File: src/rtl/instdecode_pkg.sv
// Shared constants for the instruction decoder: opcodes, ALU function codes,
// sequencer state encoding and instruction field positions.
package instdecode_pkg;

    localparam logic [3:0] OP_NOP = 4'h0;
    localparam logic [3:0] OP_ADD = 4'h1;
    localparam logic [3:0] OP_SUB = 4'h2;
    localparam logic [3:0] OP_AND = 4'h3;
    localparam logic [3:0] OP_OR  = 4'h4;
    localparam logic [3:0] OP_XOR = 4'h5;
    localparam logic [3:0] OP_MOV = 4'h6;
    localparam logic [3:0] OP_LDI = 4'h7;
    localparam logic [3:0] OP_LD  = 4'h8;
    localparam logic [3:0] OP_ST  = 4'h9;
    localparam logic [3:0] OP_JMP = 4'hA;
    localparam logic [3:0] OP_JZ  = 4'hB;
    localparam logic [3:0] OP_JNZ = 4'hC;
    localparam logic [3:0] OP_CMP = 4'hD;
    localparam logic [3:0] OP_RSV = 4'hE;
    localparam logic [3:0] OP_HLT = 4'hF;

    localparam logic [2:0] ALU_ADD = 3'd0;
    localparam logic [2:0] ALU_SUB = 3'd1;
    localparam logic [2:0] ALU_AND = 3'd2;
    localparam logic [2:0] ALU_OR  = 3'd3;
    localparam logic [2:0] ALU_XOR = 3'd4;
    localparam logic [2:0] ALU_MOV = 3'd5;
    localparam logic [2:0] ALU_LDI = 3'd6;

    localparam logic [2:0] S_FETCH  = 3'd0;
    localparam logic [2:0] S_DECODE = 3'd1;
    localparam logic [2:0] S_EXEC   = 3'd2;
    localparam logic [2:0] S_WB     = 3'd3;
    localparam logic [2:0] S_ADV    = 3'd4;
    localparam logic [2:0] S_HALT   = 3'd5;

    localparam int OPC_LSB = 12;
    localparam int RD_LSB  = 9;
    localparam int RS_LSB  = 6;
    localparam int IMM_LSB = 0;

endpackage

File: src/rtl/instdecode_fields.sv
// Purely combinational decode of the latched instruction register into
// field outputs, ALU function and instruction class flags.
module instdecode_fields
    import instdecode_pkg::*;
(
    input  logic [15:0] ir,
    output logic [3:0]  opcode,
    output logic [2:0]  rd_addr,
    output logic [2:0]  rs_addr,
    output logic [7:0]  imm,
    output logic [5:0]  pc_target,
    output logic [2:0]  alu_op,
    output logic        is_alu,
    output logic        is_mem,
    output logic        is_br,
    output logic        writes_reg
);

    assign opcode    = ir[OPC_LSB +: 4];
    assign rd_addr   = ir[RD_LSB +: 3];
    assign rs_addr   = ir[RS_LSB +: 3];
    assign pc_target = ir[IMM_LSB +: 6];
    assign imm       = {2'b00, ir[IMM_LSB +: 6]};

    // CMP shares the subtractor but never writes back; opcode E falls to NOP here.
    always_comb begin
        alu_op     = ALU_ADD;
        is_alu     = 1'b0;
        is_mem     = 1'b0;
        is_br      = 1'b0;
        writes_reg = 1'b0;
        case (opcode)
            OP_ADD: begin alu_op = ALU_ADD; is_alu = 1'b1; writes_reg = 1'b1; end
            OP_SUB: begin alu_op = ALU_SUB; is_alu = 1'b1; writes_reg = 1'b1; end
            OP_AND: begin alu_op = ALU_AND; is_alu = 1'b1; writes_reg = 1'b1; end
            OP_OR:  begin alu_op = ALU_OR;  is_alu = 1'b1; writes_reg = 1'b1; end
            OP_XOR: begin alu_op = ALU_XOR; is_alu = 1'b1; writes_reg = 1'b1; end
            OP_MOV: begin alu_op = ALU_MOV; is_alu = 1'b1; writes_reg = 1'b1; end
            OP_LDI: begin alu_op = ALU_LDI; is_alu = 1'b1; writes_reg = 1'b1; end
            OP_CMP: begin alu_op = ALU_SUB; is_alu = 1'b1; end
            OP_LD:  begin is_mem = 1'b1; writes_reg = 1'b1; end
            OP_ST:  is_mem = 1'b1;
            OP_JMP, OP_JZ, OP_JNZ: is_br = 1'b1;
            default: ;
        endcase
    end

endmodule

File: src/rtl/instdecode.sv
// Instruction register and FETCH/DECODE/EXEC/WB/ADV/HALT control sequencer.
// Optional illegal-opcode trap enabled by defining INSTDECODE_ILLEGAL_TRAP_EN.
module instdecode
    import instdecode_pkg::*;
#(
    parameter int INST_W       = 16,
    parameter int PC_W         = 6,
    parameter int MEM_WAIT_MAX = 15
) (
    input  logic              clk,
    input  logic              reset,
    input  logic [INST_W-1:0] instruction,
    input  logic              zero_flag,
    input  logic              mem_ready,
    output logic              inc_pc,
    output logic              pc_load,
    output logic [PC_W-1:0]   pc_target,
    output logic [INST_W-1:0] ir,
    output logic [2:0]        rd_addr,
    output logic [2:0]        rs_addr,
    output logic [7:0]        imm,
    output logic [2:0]        alu_op,
    output logic              alu_en,
    output logic              mem_rd,
    output logic              mem_wr,
    output logic              reg_we,
    output logic              halted,
    output logic              mem_err,
    output logic              illegal
);

    localparam int CNT_W = $clog2(MEM_WAIT_MAX + 1);

    logic [2:0]       state, next_state;
    logic [CNT_W-1:0] wait_cnt;
    logic [3:0]       opcode;
    logic             is_alu, is_mem, is_br, writes_reg;
    logic             mem_timeout, br_taken;

    instdecode_fields u_fields (
        .ir         (ir),
        .opcode     (opcode),
        .rd_addr    (rd_addr),
        .rs_addr    (rs_addr),
        .imm        (imm),
        .pc_target  (pc_target),
        .alu_op     (alu_op),
        .is_alu     (is_alu),
        .is_mem     (is_mem),
        .is_br      (is_br),
        .writes_reg (writes_reg)
    );

    // The last permitted wait cycle still carries the request; the abort lands on its edge.
    assign mem_timeout = (state == S_EXEC) && is_mem && !mem_ready &&
                         (wait_cnt == CNT_W'(MEM_WAIT_MAX - 1));

    assign br_taken = (opcode == OP_JMP) ||
                      ((opcode == OP_JZ)  &&  zero_flag) ||
                      ((opcode == OP_JNZ) && !zero_flag);

    always_comb begin
        next_state = state;
        inc_pc     = 1'b0;
        pc_load    = 1'b0;
        alu_en     = 1'b0;
        mem_rd     = 1'b0;
        mem_wr     = 1'b0;
        reg_we     = 1'b0;
        halted     = 1'b0;
        case (state)
            S_FETCH:  next_state = S_DECODE;
            S_DECODE: begin
                if (opcode == OP_HLT)
                    next_state = S_HALT;
`ifdef INSTDECODE_ILLEGAL_TRAP_EN
                else if (opcode == OP_RSV)
                    next_state = S_HALT;
`endif
                else
                    next_state = S_EXEC;
            end
            S_EXEC: begin
                if (is_alu) begin
                    alu_en     = 1'b1;
                    next_state = S_WB;
                end else if (is_mem) begin
                    mem_rd = (opcode == OP_LD);
                    mem_wr = (opcode == OP_ST);
                    if (mem_ready)
                        next_state = (opcode == OP_LD) ? S_WB : S_ADV;
                    else if (mem_timeout)
                        next_state = S_ADV;
                end else if (is_br) begin
                    pc_load    = br_taken;
                    next_state = br_taken ? S_FETCH : S_ADV;
                end else begin
                    next_state = S_ADV;
                end
            end
            S_WB: begin
                reg_we     = writes_reg;
                next_state = S_ADV;
            end
            S_ADV: begin
                inc_pc     = 1'b1;
                next_state = S_FETCH;
            end
            S_HALT:   halted = 1'b1;
            default:  next_state = S_FETCH;
        endcase
    end

    always_ff @(posedge clk) begin
        if (reset) begin
            state    <= S_FETCH;
            ir       <= '0;
            wait_cnt <= '0;
            mem_err  <= 1'b0;
        end else begin
            state <= next_state;
            if (state == S_FETCH)
                ir <= instruction;
            if ((state == S_EXEC) && is_mem && !mem_ready)
                wait_cnt <= wait_cnt + 1'b1;
            else
                wait_cnt <= '0;
            if (mem_timeout)
                mem_err <= 1'b1;
        end
    end

`ifdef INSTDECODE_ILLEGAL_TRAP_EN
    logic illegal_q;

    always_ff @(posedge clk) begin
        if (reset)
            illegal_q <= 1'b0;
        else if ((state == S_DECODE) && (opcode == OP_RSV))
            illegal_q <= 1'b1;
    end

    assign illegal = illegal_q;
`else
    assign illegal = 1'b0;
`endif

endmodule

File: config.mk
export PLATFORM = ihp-sg13g2
export DESIGN_NAME = instdecode
export DESIGN_NICKNAME = d
export VERILOG_FILES = /design/src/rtl/instdecode_pkg.sv /design/src/rtl/instdecode_fields.sv /design/src/rtl/instdecode.sv
export SDC_FILE = /design/constraint.sdc
export NUM_CORES = 1
export LEC_CHECK = 0
export CELL_PAD_IN_SITES_DETAIL_PLACEMENT = 0
export CELL_PAD_IN_SITES_GLOBAL_PLACEMENT = 1
export CORE_MARGIN = 20
export CORE_UTILIZATION = 30
export CTS_CLUSTER_SIZE = 8
export DETAILED_ROUTE_END_ITERATION = 16
export DONT_BUFFER_PORTS = 1
export PLACE_DENSITY = 0.67
export RECOVER_POWER = 25
export SYNTH_ARGS = -nofsm -noshare
export SYNTH_HDL_FRONTEND = slang
export SYNTH_SLANG_ARGS = --single-unit
File: constraint.sdc
create_clock -name clk -period 1.2 [get_ports clk]
set_clock_uncertainty 0.05 [all_clocks]
set_input_delay 0.24 -clock clk [delete_from_list [all_inputs] [get_ports clk]]
set_output_delay 0.24 -clock clk [all_outputs]
set_load 0.02 [all_outputs]
==> flow_summary.toml, run 1 <==
[drt]
wl_per_cell_um = 25.2
drc_errors = 0
postRouteAntennaNets = 0
wl_metal2_um = 2970
finalWirelength_um = 5420
metal3_length_um = 2440
drt_first_pass_iters = 4
metal4_length_um = 13
drtIter0Drc = 71
viasPerCell = 5.51
vias = 1185

[worst_setup_path]
reg2reg_depth = 6
critPathCaptureType = "primary output"
cp-start-kind = "flop"
worstPathCellList = "buf_1 > nand2b_1 > o21ai_1 > and2_1 > nor2b_2 > buf_8"
critPathMaxFanout = 7
ff2ff_setup_slack_ns = 0.11
reg2reg_to = "state[0]"
r2r_start = "ir[13]"
worst_path_max_delay_cell = "dfrbpq_2"
critPathKind = "reg -> out"
cp_slowest_stage_delay_ns = 0.22
required_ns = 0.91
cp.arrival_ns = 0.95

[die]
num_rows = 24
ios = 68
taps = 0
fp.dieArea_mm2 = 0.0180
core_area_mm2 = 0.00849
initial_utilization_pct = 31.4
fp.dieW_um = 134
die_h_um = 134

[global_route]
grt_pass1_wl_um = 8040
grt-ovfl-total = 0
grt_pass1_vias = 1219
grt_use_total_pct = 4.15
grt_max_degree = 22
antenna_found_initial = 0

[finish]
multiInputGateArea_mm2 = 0.00114
fin_util_pct = 34.8
final-seq-area_mm2 = 0.00119
nets = 237
diodes = 0
final_cell_area_mm2 = 0.00296
drive_gt1_share_pct = 18.1
syn_to_final_growth_pct = 11.0
fillers = 577
final_cells = 215

[clock_network]
clockBufferDepth = 2
clock-sinks = 24
clk_pin_slew_worst_paths_ns = 0.05
cts_root_buffer = "buf_4"
cts_made_buffers = 5
holdBufCountCts = 0
clk_latency_ns = 0.19
cts.htree.levels = 2
cts_tree = "built"

[synthesis]
synthesis.area_mm2 = 0.00266
yosys_warnings = 1
synth-seq-cells = 24
netlist_top_cells_count = "nand2_1 (37), dfrbpq_1 (24), a21oi_1 (22), buf_1 (22), nor2_1 (11)"
ys_types = 33
yosysTopAreaCell = "dfrbpq_1"
synthCells = 180
synth-seq-area-share_pct = 44.1
postSynthAreaPerCell_um2 = 14.8
synth_top_area_share_pct = 44.1
synth.most_common_cell = "nand2_1"
synthFlopType = "dfrbpq_1"
ys_top_cells_by_area = "dfrbpq_1 (44%), nand2_1 (10%), a21oi_1 (7.5%)"

[worst_hold_path]
hold_start = "reset"
holdPathEnd = "ir[15]"
whs_path_depth = 1
hp-class = "in -> reg"

[outcome]
violations = "negative setup slack"
status = "finished with violations"

[sta]
drv_slew = 0
drv_fanout = 0
fmax_ghz = 0.803
finalWorstSetupSlack_ns = -0.0450
rsz0062_at_grt = "yes"
setup_violations = 2
min_period_over_period_pct = 104
worst_slew_pin_slew_ns = 0.295
finalHoldViolations = 0
slew_headroom_pct = 88.2
min_period_ns = 1.24

[place]
place_congestion = 0.509
dpl.hpwl_um = 4150
io_buffers = 0
dpl_cell_area_mm2 = 0.00265
dp.cells = 195

[job]
drv_cap = 0

[power]
leakage_uw = 0.353
ir_drop_uv = 4490
p_per_area_mw_per_mm2 = 709
==> registers in the layout, summed over array words and instances (netlist names) <==
signal / count
state: 3
wait_cnt: 4
mem_err: 1
ir: 16
==> area by class of cell <==
type                            count  share of cell area [%]
Multi-Input combinational cell    118                    38.6
Timing Repair Buffer               36                    11.2
Tie cell                           27                    6.63
Inverter                            5                   0.921
Clock buffer                        5                    2.46
Sequential cell                    24                    40.1
==> metrics by stage <==
stage               power [uW]  setup slack, ns  hold slack [ns]  setup TNS, ns
floorplan                 1710           0.0543            0.230              0
detailed placement        1710            0.116            0.257              0
global placement          1710            0.124            0.257              0
CTS                       2060          -0.0440           0.0488         -0.181
global route              2200           -0.117           0.0436         -0.422
finish                    2090          -0.0450           0.0479        -0.0503
==> layout by cell type (no fill, tap or decap) <==
cell       n
nor2_2     3
a221oi_1   1
nand2b_1   4
or2_1      1
nor3_2     3
nand3_1    3
mux2_2     1
nand2_2    1
and2_1     2
xor2_1     2
nor3_1     3
tielo      3
nor2_1     9
buf_2      8
a22oi_1    3
buf_4      6
nor2b_2    1
a21oi_2    2
tiehi     24
nand4_1    3
nor2b_1    4
and3_1     2
inv_1      5
nand2b_2   2
nand2_1   37
buf_1     24
xnor2_1    2
dfrbpq_2   6
dfrbpq_1  18
a21o_1     3
o21ai_1    3
nor4_2     2
and4_2     1
buf_8      3
a21oi_1   20
==> logic make-up (layout without fill, tap and decap cells) <==
group / after synthesis / count (layout) / synth area share (%)
other: 2 / 27 / 0.545
buffers and inverters: 36 / 46 / 14.4
AO/OA/AOI/OAI: 32 / 32 / 11.7
AND/OR/NAND/NOR: 81 / 81 / 26.4
XOR/XNOR: 4 / 4 / 2.18
multiplexers: 1 / 1 / 0.681
flip-flops: 24 / 24 / 44.1
==> worst max-delay path: cells and delay by family, from the launching register on <==
| kind | cells | cell delay [ns] |
|---|---|---|
| buffers and inverters | 2 | 0.19 |
| flip-flops | 1 | 0.22 |
| AND/OR/NAND/NOR | 3 | 0.32 |
| AO/OA/AOI/OAI | 1 | 0.04 |
==> how the worst max path moves through the flow <==
stage / start / end / slack (ns) / cells past startpoint
4_1_cts: ir[12] / alu_en / -0.04 / 4
2_1_floorplan: ir[14] / alu_en / 0.05 / 5
3_5_place_dp: ir[13] / pc_load / 0.12 / 5
3_3_place_gp: ir[13] / pc_load / 0.12 / 5
5_1_grt: ir[14] / pc_load / -0.12 / 6
6_report: ir[14] / pc_load / -0.04 / 6
==> routing by layer <==
metal / GRT usage [%] / vias to the layer above / part of all wire, %
Metal5: 0 / - / 0
Metal4: 0.0266 / 0 / 0.24
Metal3: 6.61 / 4 / 45
Metal2: 10.5 / 539 / 55
Metal1: - / 642 / -
==> report_power, final <==
part	switching [uW]	internal [uW]
Clock	168	154
Combinational	253	179
Sequential	141	1200
Total	563	1530
==> repair_timing <==
action	CTS	global route
setup buffers	6	10
setup endpoints to repair	8	10
gates resized for setup	6	19
pin swaps	3	5
hold endpoints to repair	0	0
No activity file was read; power rests on OpenSTA's default activity.
==> run 2, diff against run 1 <==
--- a/config.mk
+++ b/config.mk
@@ -7,7 +7,6 @@
 export LEC_CHECK = 0
 export CELL_PAD_IN_SITES_DETAIL_PLACEMENT = 0
 export CELL_PAD_IN_SITES_GLOBAL_PLACEMENT = 1
-export CORE_MARGIN = 20
 export CORE_UTILIZATION = 30
 export CTS_CLUSTER_SIZE = 8
 export DETAILED_ROUTE_END_ITERATION = 16
@@ -17,3 +16,4 @@
 export SYNTH_ARGS = -nofsm -noshare
 export SYNTH_HDL_FRONTEND = slang
 export SYNTH_SLANG_ARGS = --single-unit
+export TNS_END_PERCENT = 1
==> run 2 against run 1 <==
  * The run still ends with negative setup slack unresolved
  * Clock power increased by 2%
  * Sequential share of layout area increased by 1.8 points
  * Hold slack got worse by 0.0021 ns
  * Clock-buffer cell count unchanged
  * Total power decreased by 2.0%
  * Sequential power about the same
  * Critical endpoint is now reg_we
==> flow_summary.toml, run 2 (synthesis gave the netlist of run 1 again) <==
[power]
ir_drop_uv = 4710
leakage_uw = 0.358
p_per_area_mw_per_mm2 = 729

[drt]
drtIter0Drc = 37
viasPerCell = 5.44
vias = 1126
wl_per_cell_um = 24.4
postRouteAntennaNets = 0
drc_errors = 0
finalWirelength_um = 5060
drt_first_pass_iters = 4

[worst_hold_path]
hp-class = "in -> reg"
whs_path_depth = 1
holdPathEnd = "ir[15]"
hold_start = "reset"

[worst_setup_path]
critPathMaxFanout = 6
required_ns = 0.91
worst_path_max_delay_cell = "dfrbpq_2"
worstPathCellList = "buf_2 > nor3_2 > xnor2_1 > nor4_2 > buf_2"
cp.arrival_ns = 0.96
cp-start-kind = "flop"
critPathCaptureType = "primary output"
reg2reg_depth = 6
r2r_start = "ir[13]"
reg2reg_to = "mem_err"
critPathKind = "reg -> out"
cp_slowest_stage_delay_ns = 0.21
ff2ff_setup_slack_ns = 0.11
cp_common_cell = "buf_2"

[die]
core_area_mm2 = 0.00849
fp.dieW_um = 129
ios = 68
fp.dieArea_mm2 = 0.0167
num_rows = 24
taps = 0
die_h_um = 129
initial_utilization_pct = 31.4

[clock_network]
cts_root_buffer = "buf_4"
cts_made_buffers = 5
clock-sinks = 24
clk_latency_ns = 0.19
cts.htree.levels = 2
cts_tree = "built"
clockBufferDepth = 2
clk_pin_slew_worst_paths_ns = 0.05

[finish]
nets = 229
drive_gt1_share_pct = 15.0
largest_reg_flops = 16
final_common_cell = "nand2_1"
syn_to_final_growth_pct = 5.72
top_register = "ir"
diodes = 0
biggestRegsByFlops = "ir (16), wait_cnt (4), state (3)"
layout_common_cells = "nand2_1 (37), tiehi (24), a21oi_1 (21), dfrbpq_1 (21), buf_1 (16)"

[sta]
finalWorstSetupSlack_ns = -0.0480
fmax_ghz = 0.801
worst_slew_pin_slew_ns = 0.298
rsz0062_at_grt = "yes"
min_period_ns = 1.25
setup_violations = 3
min_period_over_period_pct = 104
drv_slew = 0
finalHoldViolations = 0
drv_fanout = 0
fin_setup_tns_ns = -0.0771
slew_headroom_pct = 88.1
whs_ns = 0.0459

[place]
place_congestion = 0.507
dpl.hpwl_um = 3990
dp_slack_ns = 0.0892
io_buffers = 0

[outcome]
status = "finished with violations"
violations = "negative setup slack"

[global_route]
grt-ovfl-total = 0
grt_pass1_wl_um = 7620
grt_max_degree = 22
grt_use_total_pct = 4.25
antenna_found_initial = 0
grt_pass1_vias = 1168

[job]
drv_cap = 0
## run 2: metal layers
layer	up-vias	track usage (%)	wire, um
Metal5	-	0	0
Metal4	0	0	73
Metal3	13	7.04	2340
Metal2	498	10.3	2650
Metal1	615	-	-
## run 2: cell type report
class	count	area (um^2)
Inverter	5	27.2
Timing Repair Buffer	28	225
Fill cell	583	5680
Tie cell	27	196
Sequential cell	24	1180
Clock buffer	5	72.6
Multi-Input combinational cell	118	1110
## run 2: critical path, delay by kind of cell, from the launching register on
kind / cells / cell delay [ns]
xor+xnor: 1 / 0.10
buf+inv: 2 / 0.23
flops: 1 / 0.21
simple gates: 2 / 0.23
## run 2: per-stage QoR
stage,util [%],cells,area [um^2],total power [uW]
6_report,33.2,207,2820,2050
4_1_cts,33.0,207,2810,2070
3_5_place_dp,31.4,196,2660,1720
2_1_floorplan,-,205,2840,1710
3_3_place_gp,31.4,196,2660,1710
5_1_grt,33.2,207,2820,2170
## run 2: worst max-delay path by stage
stage	from	cells past startpoint	endpoint	slack [ns]
floorplan	ir[14]	5	alu_en	0.05
global placement	ir[13]	5	pc_load	0.13
detailed placement	ir[14]	5	reg_we	0.09
CTS	ir[14]	5	reg_we	-0.04
global route	ir[14]	5	reg_we	-0.11
finish	ir[14]	5	reg_we	-0.05
## run 2: report_power, final
part,total [uW],switching (uW),internal [uW]
clock,330,175,154
sequential,1330,137,1190
combinational,391,241,150
total,2050,553,1500
## run 2: timing repair
action / CTS / global route
endpoints found under the setup margin: 7 / 10
setup buffers: 6 / 0
cloned: 0 / 0
pin swaps: 3 / 3
hold buffers: 0 / 0
resized for setup: 7 / 4
==> run 3, diff against run 2 <==
--- a/config.mk
+++ b/config.mk
@@ -13,6 +13,7 @@
 export DONT_BUFFER_PORTS = 1
 export PLACE_DENSITY = 0.67
 export RECOVER_POWER = 25
+export SETUP_SLACK_MARGIN = 0.2
 export SYNTH_ARGS = -nofsm -noshare
 export SYNTH_HDL_FRONTEND = slang
 export SYNTH_SLANG_ARGS = --single-unit
==> run 3 against run 2 <==
  * The flow now finishes without violations
  * Sequential power about the same
  * Clock power up 9.4%
  * Global-route usage about the same
  * Cell count up 1.9%
  * Core utilization up 2.8 points
  * Routed wire length up 1.5%
  * Register-to-register slack better by 0.04 ns
  * Clock-buffer cell count up 3
  * Non-clock buffer count up 1
==> flow_summary.toml, run 3 (synthesis gave the netlist of run 1 again) <==
[finish]
drive_gt1_share_pct = 31.3
top_register = "ir"
fin_util_pct = 36.0
largest_reg_flops = 16
fillers = 584
biggestRegsByFlops = "ir (16), wait_cnt (4), state (3)"
final_common_cell = "nand2_1"
layout_common_cells = "nand2_1 (27), tiehi (24), buf_1 (17), dfrbpq_1 (17)"
syn_to_final_growth_pct = 14.7
nets = 230
diodes = 0

[worst_setup_path]
reg2reg_to = "state[0]"
cp-start-kind = "flop"
required_ns = 0.91
critPathKind = "reg -> out"
cp.arrival_ns = 0.87
reg2reg_depth = 5
ff2ff_setup_slack_ns = 0.15
critPathCaptureType = "primary output"
r2r_start = "ir[13]"
critPathMaxFanout = 6

[drt]
drc_errors = 0
wl_metal2_um = 2730
metal3_length_um = 2310
postRouteAntennaNets = 0
wl_per_cell_um = 24.4
drtIter0Drc = 37
viasPerCell = 5.47
metal4_length_um = 97
drt_first_pass_iters = 4
vias = 1154
finalWirelength_um = 5140

[sta]
min_period_ns = 1.16
fin_setup_tns_ns = 0
fmax_ghz = 0.860
setup_violations = 0
finalHoldViolations = 0
drv_fanout = 0
drv_slew = 0
slew_headroom_pct = 87.0
rsz0062_at_grt = "yes"
worst_slew_pin_slew_ns = 0.327
min_period_over_period_pct = 96.9

[die]
ios = 68
num_rows = 24
fp.dieArea_mm2 = 0.0167
die_h_um = 129
fp.dieW_um = 129
core_area_mm2 = 0.00849
taps = 0
initial_utilization_pct = 31.4

[worst_hold_path]
holdPathEnd = "ir[15]"
whs_path_depth = 1
hp-class = "in -> reg"
hold_start = "reset"

[power]
p_per_area_mw_per_mm2 = 715
ir_drop_uv = 3440
leakage_uw = 0.347

[outcome]
status = "complete, no violations"

[clock_network]
cts.htree.levels = 2
cts_tree = "built"
clk_latency_ns = 0.19
cts_root_buffer = "buf_4"
clockBufferDepth = 2
cts_made_buffers = 5
clock-sinks = 24
clk_pin_slew_worst_paths_ns = 0.05

[global_route]
grt_use_total_pct = 4.24
grt_max_degree = 22
grt_pass1_vias = 1203
grt-ovfl-total = 0
antenna_found_initial = 0
grt_pass1_wl_um = 7690

[job]
drv_cap = 0

[place]
dpl.hpwl_um = 3830
io_buffers = 0
place_congestion = 0.500
[run 3: changes by cell type in the layout (fill, tap and decap cells not counted), moves of 3 or more]
cell      delta
dfrbpq_2     +4
inv_2        +3
nand2_1     -10
a21oi_2     +10
inv_1        -3
buf_8        +4
dfrbpq_1     -4
a21oi_1     -10
nand2_2     +10
buf_2        -3
[run 3: how the worst max path moves through the flow]
stage | startpoint | to | depth (start not counted)
5_1_grt | ir[14] | reg_we | 4
4_1_cts | ir[13] | pc_load | 4
3_3_place_gp | state[0] | mem_rd | 4
3_5_place_dp | state[0] | mem_rd | 4
6_report | ir[13] | alu_en | 6
2_1_floorplan | ir[13] | pc_load | 5
[run 3: what timing repair did]
item,in CTS,in global routing
setup buffers,7,2
setup endpoints to repair,26,30
gates cloned,0,0
hold buffers,0,0
pin swaps,4,26
gates resized for setup,8,40
[run 3: power breakdown]
| group | internal, uW | switching, uW |
|---|---|---|
| sequential | 1200 | 148 |
| clock | 182 | 179 |
| combinational | 212 | 265 |
| total | 1590 | 592 |
[run 3: area by class of cell]
class | instances | area, um^2 | area share (%)
Clock buffer | 8 | 94.3 | 3.09
Inverter | 5 | 32.7 | 1.07
Multi-Input combinational cell | 118 | 1240 | 40.5
Sequential cell | 24 | 1190 | 38.9
Tie cell | 27 | 196 | 6.41
Timing Repair Buffer | 29 | 307 | 10.0
[run 3: routing by layer]
metal	vias up	global-route usage, %	part of all wire, %
Metal1	625	-	-
Metal2	521	10.3	53
Metal3	8	7.02	45
Metal4	0	0	1.9
Metal5	-	0	0
[run 3: critical path, cell delays in order, from the launching register on]
cell and delay (ns):
dfrbpq_2 0.21, buf_1 0.08, nor2_1 0.11, nor2_2 0.06, a21oi_1 0.08, nor4_2 0.04, buf_2 0.10
[run 3: stage by stage]
step	instances	hold WS, ns	total power [uW]	cell area (um^2)	setup WS, ns
finish	211	0.0473	2180	3060	0.0369
floorplan	205	0.230	1720	2870	0.179
global placement	194	0.255	1720	2680	0.127
CTS	209	0.0456	2120	2850	0.00368
global route	211	0.0490	2310	3060	-0.0496
detailed placement	194	0.258	1720	2680	0.126
